`src/rtl/mem_arbiter.sv`:
```
// mem_arbiter: shares one single-port synchronous memory between port A (CPU,
// stalled through A_RDY) and port B (DMA / debug loader). One access per cycle,
// read data returned one cycle after the grant, and B starvation bounded by a
// streak limit on consecutive A grants while B waits.
module mem_arbiter #(
    parameter int ADDR_W     = 16,
    parameter int DATA_W     = 8,
    parameter int MAX_STREAK = 4
) (
    input  logic              CLK,
    input  logic              RST_N,
    input  logic              A_REQ,
    input  logic              A_WE,
    input  logic [ADDR_W-1:0] A_ADDR,
    input  logic [DATA_W-1:0] A_DIN,
    output logic              A_RDY,
    output logic              A_VALID,
    output logic [DATA_W-1:0] A_DOUT,
    input  logic              B_REQ,
    input  logic              B_WE,
    input  logic [ADDR_W-1:0] B_ADDR,
    input  logic [DATA_W-1:0] B_DIN,
    output logic              B_RDY,
    output logic              B_VALID,
    output logic [DATA_W-1:0] B_DOUT,
    output logic              MEM_WE,
    output logic [ADDR_W-1:0] MEM_ADDR,
    output logic [DATA_W-1:0] MEM_DIN,
    input  logic [DATA_W-1:0] MEM_DOUT
);

    localparam int STREAK_W = (MAX_STREAK < 1) ? 1 : $clog2(MAX_STREAK + 1);
    localparam logic [STREAK_W-1:0] STREAK_MAX = STREAK_W'(MAX_STREAK);

    typedef enum logic [1:0] {
        TAG_NONE,
        TAG_A,
        TAG_B
    } rd_tag_t;

    rd_tag_t             rd_tag;
    logic [STREAK_W-1:0] streak;
    logic [DATA_W-1:0]   a_hold;
    logic [DATA_W-1:0]   b_hold;
    logic                grant_a;
    logic                grant_b;

    // Grant decision: forced B once the A streak hits the limit, else A first.
    always_comb begin
        grant_a = 1'b0;
        grant_b = 1'b0;
        if (RST_N) begin
            if (B_REQ && (streak == STREAK_MAX)) begin
                grant_b = 1'b1;
            end else if (A_REQ) begin
                grant_a = 1'b1;
            end else if (B_REQ) begin
                grant_b = 1'b1;
            end
        end
    end

    assign A_RDY = grant_a;
    assign B_RDY = grant_b;

    // Memory command mux: the granted port drives the memory, idle drives zeros.
    always_comb begin
        MEM_WE   = 1'b0;
        MEM_ADDR = '0;
        MEM_DIN  = '0;
        if (grant_a) begin
            MEM_WE   = A_WE;
            MEM_ADDR = A_ADDR;
            MEM_DIN  = A_DIN;
        end else if (grant_b) begin
            MEM_WE   = B_WE;
            MEM_ADDR = B_ADDR;
            MEM_DIN  = B_DIN;
        end
    end

    // VALID is gated by reset so a read still in flight when reset asserts is
    // never reported; its rd_tag is cleared at that same edge.
    assign A_VALID = RST_N && (rd_tag == TAG_A);
    assign B_VALID = RST_N && (rd_tag == TAG_B);
    assign A_DOUT  = A_VALID ? MEM_DOUT : a_hold;
    assign B_DOUT  = B_VALID ? MEM_DOUT : b_hold;

    // Streak counter, read-owner tag and per-port read-data hold registers.
    always_ff @(posedge CLK) begin
        if (!RST_N) begin
            streak <= '0;
            rd_tag <= TAG_NONE;
            a_hold <= '0;
            b_hold <= '0;
        end else begin
            if (grant_b || !B_REQ) begin
                streak <= '0;
            end else if (grant_a && (streak != STREAK_MAX)) begin
                streak <= streak + STREAK_W'(1);
            end

            if (grant_a && !A_WE) begin
                rd_tag <= TAG_A;
            end else if (grant_b && !B_WE) begin
                rd_tag <= TAG_B;
            end else begin
                rd_tag <= TAG_NONE;
            end

            if (A_VALID) begin
                a_hold <= MEM_DOUT;
            end
            if (B_VALID) begin
                b_hold <= MEM_DOUT;
            end
        end
    end

endmodule

```
`config.mk`:
```
export PLATFORM = ihp-sg13g2
export DESIGN_NAME = mem_arbiter
export DESIGN_NICKNAME = d
export VERILOG_FILES = /design/src/rtl/mem_arbiter.sv
export SDC_FILE = /design/constraint.sdc
export NUM_CORES = 1
export LEC_CHECK = 0
export BUFFER_PORTS_ARGS = -buffer_cell sg13g2_buf_4
export CAP_MARGIN = 20
export CORE_MARGIN = 20
export CORE_UTILIZATION = 39
export DETAILED_ROUTE_END_ITERATION = 6
export HOLD_SLACK_MARGIN = 0.1
export PLACE_DENSITY = 0.75
export SYNTH_ARGS = -nofsm -noshare
export SYNTH_HDL_FRONTEND = slang
export SYNTH_SLANG_ARGS = --single-unit
```
`constraint.sdc`:
```
create_clock -name CLK -period 1.35 [get_ports CLK]
set_input_delay 0.27 -clock CLK [delete_from_list [all_inputs] [get_ports CLK]]
set_output_delay 0.27 -clock CLK [all_outputs]
set_load 0.05 [all_outputs]
```
* Word-level counts from Yosys, hierarchy flattened
Cells that the tools add are included.
Word-level totals: bits in registers 21, output and inout port bits 45
Cells by class: $add $sub $neg 1, eq/ne operators 4, mux-type cells 17, bitwise logic cells 1, reductions and logical operators 12
Operator list (count):
- two-way mux 16 bit | 2
- two-way mux 8 bit | 4
- two-way mux 1 bit | 10
- logical AND 1 bit | 6
- OR reduction 2 bit | 2
- adder 3 x 1 -> 3 bit (second input constant) | 1
- == test 3 bit (second input constant) | 1
- zero test 1 bit | 3
- != test 3 bit (second input constant) | 1
- == test 2 x 1 -> 1 bit (second input constant) | 1
- == test 2 bit (second input constant) | 1
- two-way mux 2 bit | 1
- logical OR 1 bit | 1
- inverter 1 bit | 1

* Longest topological paths before layout
Gate-level depths: netlist of run 1.
word-level depth 7, depth in mapped cells 6

* Worst setup path before layout of run 1
Ideal clock, no wire load.
path type reg2out, from register streak[1], to output MEM_ADDR[10], arrival time 1029 ps, required time 1080 ps, setup slack 51 ps, stages on the path, launching flop included 7, path buffers 2, cell sequence dfrbpq_1 nand2b_1 o21ai_1 nand3_1 buf_4 buf_8 o21ai_1
On the way: word-level cells in the longest chain between the ends 6
Ends and longest elaborated chain:
- from (decl) | RTL line 42 | logic [STREAK_W-1:0] streak;
- from (signal assigned) | RTL line 100 | streak <= streak + STREAK_W'(1);
- == test 3 bit * | RTL line 53 | if (B_REQ && (streak == STREAK_MAX)) begin
- logical AND 1 bit * | RTL line 53
- two-way mux 1 bit | RTL line 53
- two-way mux 1 bit | RTL line 52 | if (RST_N) begin
- two-way mux 16 bit | RTL line 75 | end else if (grant_b) begin
- two-way mux 16 bit * | RTL line 71 | if (grant_a) begin
- to (decl) | RTL line 27 | output logic [ADDR_W-1:0] MEM_ADDR,
Every way passes the cells marked *; elsewhere a longest branch is shown, timed or not.

* Worst setup path in the final report of run 1
from register streak[1], to output MEM_ADDR[7]
Same word-level chain as after synthesis.

==> results of run 1 <==
path summary, 6_finish.rpt:
kind	startpoint	cells after the start	slack (ns)	end
min reg2reg	streak[0]	1	0.33	streak[0]
min	B_WE	2	0.21	rd_tag[1]
max	streak[1]	7	-0.05	MEM_ADDR[7]
max reg2reg	streak[1]	6	0.51	rd_tag[1]
logic make-up (layout without fill, tap and decap cells):
kind of cell / after synthesis / count (layout) / share of synthesized area [%]
other: 1 / 21 / 0.306
muxes: 17 / 17 / 13.0
and+or+nand+nor: 55 / 55 / 19.2
DFF: 21 / 21 / 43.3
buffers and inverters: 37 / 163 / 13.1
AOI/OAI and AO/OA: 27 / 27 / 10.5
xor gates and xnor gates: 1 / 1 / 0.611
layout make-up:
| type | instances | area [sq um] | area share [%] |
|---|---|---|---|
| flip-flops and latches | 21 | 1030 | 24.5 |
| repair buffers | 127 | 1760 | 41.8 |
| clock buffers | 5 | 72.6 | 1.72 |
| multi-input cells | 100 | 1030 | 24.4 |
| tie cells | 21 | 152 | 3.61 |
| inverters | 28 | 152 | 3.61 |
| clock inverters | 3 | 16.3 | 0.387 |
metal layers:
metal   share of wire (%)  routed length (microns)  vias to the layer above
Metal5                  0                        0                        -
Metal4               0.12                        8                        0
Metal3                 59                     4030                        4
Metal2                 41                     2780                      528
Metal1                  -                        -                      780
critical path: stages, from the launching register on:
cell and delay, ns:
dfrbpq_2 0.19, nand2b_1 0.08, o21ai_1 0.09, nand3_1 0.10, buf_4 0.12, buf_4 0.09
o21ai_1 0.11, buf_4 0.16
power by group:
group          switching [mW]  total, mW  internal (mW)
Sequential            0.00269      0.856          0.853
Clock                   0.141      0.285          0.143
Combinational           0.186      0.365          0.178
Total                   0.330       1.51           1.17
registers in the layout, indices dropped and copies added, names as in the netlist:
| name | cells |
|---|---|
| streak | 3 |
| a_hold | 8 |
| rd_tag | 2 |
| b_hold | 8 |
layout by cell type (no fill, tap or decap), drive strengths merged, types with 3 or more instances in the layout:
| master | count |
|---|---|
| and2 | 16 |
| buf | 132 |
| dfrbpq | 21 |
| inv | 31 |
| mux2 | 17 |
| nand2 | 27 |
| nor2 | 3 |
| nor2b | 3 |
| o21ai | 26 |
| tiehi | 21 |
timing repair:
| item | CTS | global route |
|---|---|---|
| pin swaps | 5 | 6 |
| resized for setup | 11 | 3 |
| setup buffers | 3 | 0 |
| setup endpoints to repair | 26 | 26 |
==> impl_metrics.env, run 1 <==
export IMPL_final_util_pct=75.5
export IMPL_synth_top_area_share_pct=43.3
export IMPL_synth_avg_cell_area_sq_um=14.9
export IMPL_cts_tree="done"
export IMPL_port_buffer_count=106
export IMPL_place_inst=294
export IMPL_fmaxAchievable_mhz=715
export IMPL_die_h_microns=118
export IMPL_grt_setup_unrepaired="true"
export IMPL_clock_latency_ns=0.19
export IMPL_ant_nets=0
export IMPL_finalHoldViolations=0
export IMPL_drtIter0Drc=24
export IMPL_die_area_sq_um=13900
export IMPL_crit_fanout=6
export IMPL_outcome="finished, violations left"
export IMPL_metal3_usage_pct=14.2
export IMPL_start_util_pct=42.5
export IMPL_p_leak_nw=127
export IMPL_tightest_slew_ns=0.126
export IMPL_fin_crit_sh_pct=104
export IMPL_synth_most_common_cell="inv_1"
export IMPL_hpwl_mm=6.01
export IMPL_layout_drive_gt1_share_pct=40.7
export IMPL_synth_top_area_cell="dfrbpq_1"
export IMPL_path_class="reg -> out"
export IMPL_setup_ws_ns=-0.0485
export IMPL_crit_arrival_ns=1.13
export IMPL_fin_crit_ns=1.40
export IMPL_dpl_cell_area_sq_um=4040
export IMPL_tns_ns=-0.549
export IMPL_grt_overflow_total=0
export IMPL_std_cell_rows=19
export IMPL_grt_pass1_wl_mm=10.1
export IMPL_synthTopCellsByCount="28 x inv_1, 26 x nand2_1, 26 x o21ai_1"
export IMPL_fin_nets=366
export IMPL_antenna_found_initial=0
export IMPL_diodes=0
export IMPL_seq_area_frac_synth_pct=43.3
export IMPL_fin_area_sq_um=4220
export IMPL_h_tree_depth=2
export IMPL_drc=0
export IMPL_vias_per_cell=4.30
export IMPL_grt_pass1_vias=1508
export IMPL_synthFlopType="dfrbpq_1"
export IMPL_drv_fanout=0
export IMPL_die_w_microns=118
export IMPL_fin_cells=305
export IMPL_relSlewSlack_pct=95.0
export IMPL_synth_area_leaders="dfrbpq_1 43%, mux2_1 13%, o21ai_1 9.9%"
export IMPL_grt_usage_pct=6.88
export IMPL_yosysWarnings=1
export IMPL_num_tap_cells=0
export IMPL_drt_wl_total_mm=6.82
export IMPL_worst_hold_path_type="in -> reg"
export IMPL_vias=1312
export IMPL_drv_cap=0
export IMPL_grtUsagemetal4_pct=0
export IMPL_clockBufferDepth=2
export IMPL_dr_pass1_iters=4
export IMPL_dp_slack_ns=0.0298
export IMPL_ir_worst_vdd_mv=1.28
export IMPL_cellPowerDensity_nw_per_um2=357
export IMPL_cts_buffers=5
export IMPL_endpoint_kind="output port"
export IMPL_hold_slack_ns=0.209
export IMPL_core_area_sq_um=5580
export IMPL_grt_busiest_layer="Metal3"
export IMPL_netlist_area_sq_um=2380
export IMPL_cts_sinks=21
export IMPL_fill_cells=254
export IMPL_hold_buffers=0
export IMPL_syn_inst=159
export IMPL_yosysUniqueCellTypes=20
export IMPL_place_congestion=0.626
export IMPL_cp_start_kind="flip-flop"
export IMPL_syn2layout_area_growth_pct=77.5
export IMPL_setup_viol=25
export IMPL_routedWlPerCell_microns=22.3
export IMPL_cts_root_buf="buf_4"
export IMPL_grt_max_degree=9
export IMPL_ys_ff_latch=21
export IMPL_required_ns=1.08
export IMPL_violations="negative setup slack"
export IMPL_finalClockSkew_ns=0.00464
export IMPL_grt_use_metal2_pct=13.0
export IMPL_ioPinCount=107
export IMPL_p_total_mw=1.51
export IMPL_slew_viol_final=0
export IMPL_clkTransAtPathRegs_ns=0.05
No activity file was read; power rests on OpenSTA's default activity.
==> run 2, diff against run 1 <==
--- a/config.mk
+++ b/config.mk
@@ -11,7 +11,7 @@
 export CORE_UTILIZATION = 39
 export DETAILED_ROUTE_END_ITERATION = 6
 export HOLD_SLACK_MARGIN = 0.1
-export PLACE_DENSITY = 0.75
+export PLACE_DENSITY = 0.78
 export SYNTH_ARGS = -nofsm -noshare
 export SYNTH_HDL_FRONTEND = slang
 export SYNTH_SLANG_ARGS = --single-unit
==> constraint.sdc (replaced) <==
create_clock -name CLK -period 1.27 [get_ports CLK]
set_input_delay 0.254 -clock CLK [delete_from_list [all_inputs] [get_ports CLK]]
set_output_delay 0.254 -clock CLK [all_outputs]
set_load 0.05 [all_outputs]
==> run 2 against run 1 <==
  * The flow still finishes with violations (negative setup slack)
  * Global-route usage rose by 0.42 points
  * Critical path depth did not move
  * Core utilization is 0.81 points higher
  * Sequential power is 6.3% higher
  * Clock power is 5% higher
  * Cell area rose by 1.1%
  * Sequential cell count did not move
  * Clock-buffer cell count stayed put
  * Critical endpoint is now MEM_ADDR[13]
==> impl_metrics.env, run 2 (synthesis results as in run 1) <==
export IMPL_outcome="finished, violations left"
export IMPL_violations="negative setup slack"
export IMPL_cellPowerDensity_nw_per_um2=377
export IMPL_cts_tree="done"
export IMPL_path_class="reg -> out"
export IMPL_crit_fanout=8
export IMPL_routedWlPerCell_microns=23.8
export IMPL_cts_root_buf="buf_4"
export IMPL_finalHoldViolations=0
export IMPL_ir_worst_vdd_mv=1.46
export IMPL_wl_metal3_mm=4.02
export IMPL_relSlewSlack_pct=93.7
export IMPL_vias_per_cell=4.30
export IMPL_metal2_length_mm=3.19
export IMPL_grt_setup_unrepaired="true"
export IMPL_clockBufferDepth=2
export IMPL_vias=1308
export IMPL_critical_path_buf_inv_count=3
export IMPL_final_util_pct=76.3
export IMPL_worst_hold_path_type="in -> reg"
export IMPL_drtIter0Drc=37
export IMPL_endpoint_kind="output port"
export IMPL_diodes=0
export IMPL_die_h_microns=118
export IMPL_p_leak_nw=122
export IMPL_grt_overflow_total=0
export IMPL_grt_pass1_vias=1485
export IMPL_start_util_pct=42.5
export IMPL_hpwl_mm=6.19
export IMPL_path_cells="buf_1, nor2b_2, a21oi_2, buf_4, nand2_1, o21ai_1, buf_4"
export IMPL_layout_common_cells="113 x buf_4, 30 x inv_1, 26 x o21ai_1, 26 x nand2_1, 21 x tiehi"
export IMPL_layout_drive_gt1_share_pct=42.1
export IMPL_hold_buffers=0
export IMPL_hold_slack_ns=0.192
export IMPL_std_cell_rows=19
export IMPL_cts_buffers=5
export IMPL_crit_arrival_ns=1.12
export IMPL_ant_nets=0
export IMPL_p_total_mw=1.61
export IMPL_tns_ns=-1.77
export IMPL_place_inst=289
export IMPL_setup_viol=25
export IMPL_grt_usage_pct=7.30
export IMPL_ioPinCount=107
export IMPL_num_tap_cells=0
export IMPL_drc=0
export IMPL_syn2layout_area_growth_pct=79.5
export IMPL_clkTransAtPathRegs_ns=0.04
export IMPL_final_common_cell="buf_4"
export IMPL_fin_crit_sh_pct=108
export IMPL_die_w_microns=118
export IMPL_fin_crit_ns=1.38
export IMPL_required_ns=1.02
export IMPL_tightest_slew_ns=0.159
export IMPL_slowest_stage="dfrbpq_2"
export IMPL_drv_fanout=0
export IMPL_wl_metal4_microns=22
export IMPL_drt_wl_total_mm=7.23
export IMPL_die_area_sq_um=13900
export IMPL_fmaxAchievable_mhz=727
export IMPL_grt_max_degree=9
export IMPL_slew_viol_final=0
export IMPL_fin_cells=304
export IMPL_core_area_sq_um=5580
export IMPL_reg_top3="a_hold: 8 flops, b_hold: 8 flops, streak: 3 flops"
export IMPL_clock_latency_ns=0.19
export IMPL_port_buffer_count=106
export IMPL_path_common_cell="buf_4"
export IMPL_max_stage_delay_ns=0.19
export IMPL_highest_layer="Metal4"
export IMPL_antenna_found_initial=0
export IMPL_finalClockSkew_ns=0.00286
export IMPL_dr_pass1_iters=4
export IMPL_cp_start_kind="flip-flop"
export IMPL_setup_ws_ns=-0.106
export IMPL_fin_nets=365
export IMPL_drv_cap=0
export IMPL_h_tree_depth=2
export IMPL_cts_sinks=21
export IMPL_path_delay_family="buffers and inverters"
export IMPL_place_congestion=0.632
export IMPL_grt_pass1_wl_mm=10.8
## run 2: changes by cell type in the layout (fill, tap and decap cells not counted)
| cell | previous run | this run |
|---|---|---|
| inv_2 | 0 | 1 |
| dfrbpq_1 | 19 | 18 |
| buf_1 | 12 | 10 |
| inv_1 | 31 | 30 |
| dfrbpq_2 | 2 | 3 |
| nor2b_1 | 3 | 2 |
| nor2b_2 | 0 | 1 |
| buf_8 | 3 | 6 |
| buf_2 | 4 | 2 |
## run 2: metal layers
layer   vias up  GRT usage [%]
Metal5        -              0
Metal4        0              0
Metal3        2           14.3
Metal2      529           14.9
Metal1      777              -
## run 2: worst paths after layout
kind | startpoint | slack [ns] | end | depth (start not counted)
worst max-delay path | streak[1] | -0.11 | MEM_ADDR[13] | 7
worst min-delay path | A_WE | 0.19 | rd_tag[0] | 2
worst max register to register | rd_tag[1] | 0.44 | a_hold[6] | 4
worst min register to register | streak[0] | 0.30 | streak[0] | 1
## run 2: layout make-up
type / count / area, sq um
clock buffers: 5 / 72.6
fillers: 267 / 1320
flip-flops and latches: 21 / 1030
clock inverters: 3 / 16.3
multi-input cells: 100 / 1030
tie cells: 21 / 152
repair buffers: 126 / 1800
inverters: 28 / 154
## run 2: worst register-to-register path: cells and delay by family, from the launching register on
kind | cells | stage delay (ns)
buf+inv | 1 | 0.14
mux | 1 | 0.17
flops | 1 | 0.18
simple gates | 2 | 0.22
## run 2: what timing repair did
action	4_1_cts	5_1_grt
setup endpoints to repair	26	34
resized for setup	10	10
pin swaps	7	5
setup buffers	6	1
## run 2: through the flow
stage	cell area [sq um]	worst slack [ns]
after global routing	4260	-0.205
final	4260	-0.106
after global placement	4020	0.0289
after detailed placement	4020	-0.0124
after CTS	4210	-0.104
after floorplan	2520	-0.0124
## run 2: power by group
group          switching [mW]  internal, mW
Combinational           0.202         0.196
Sequential            0.00279         0.908
Clock                   0.146         0.152
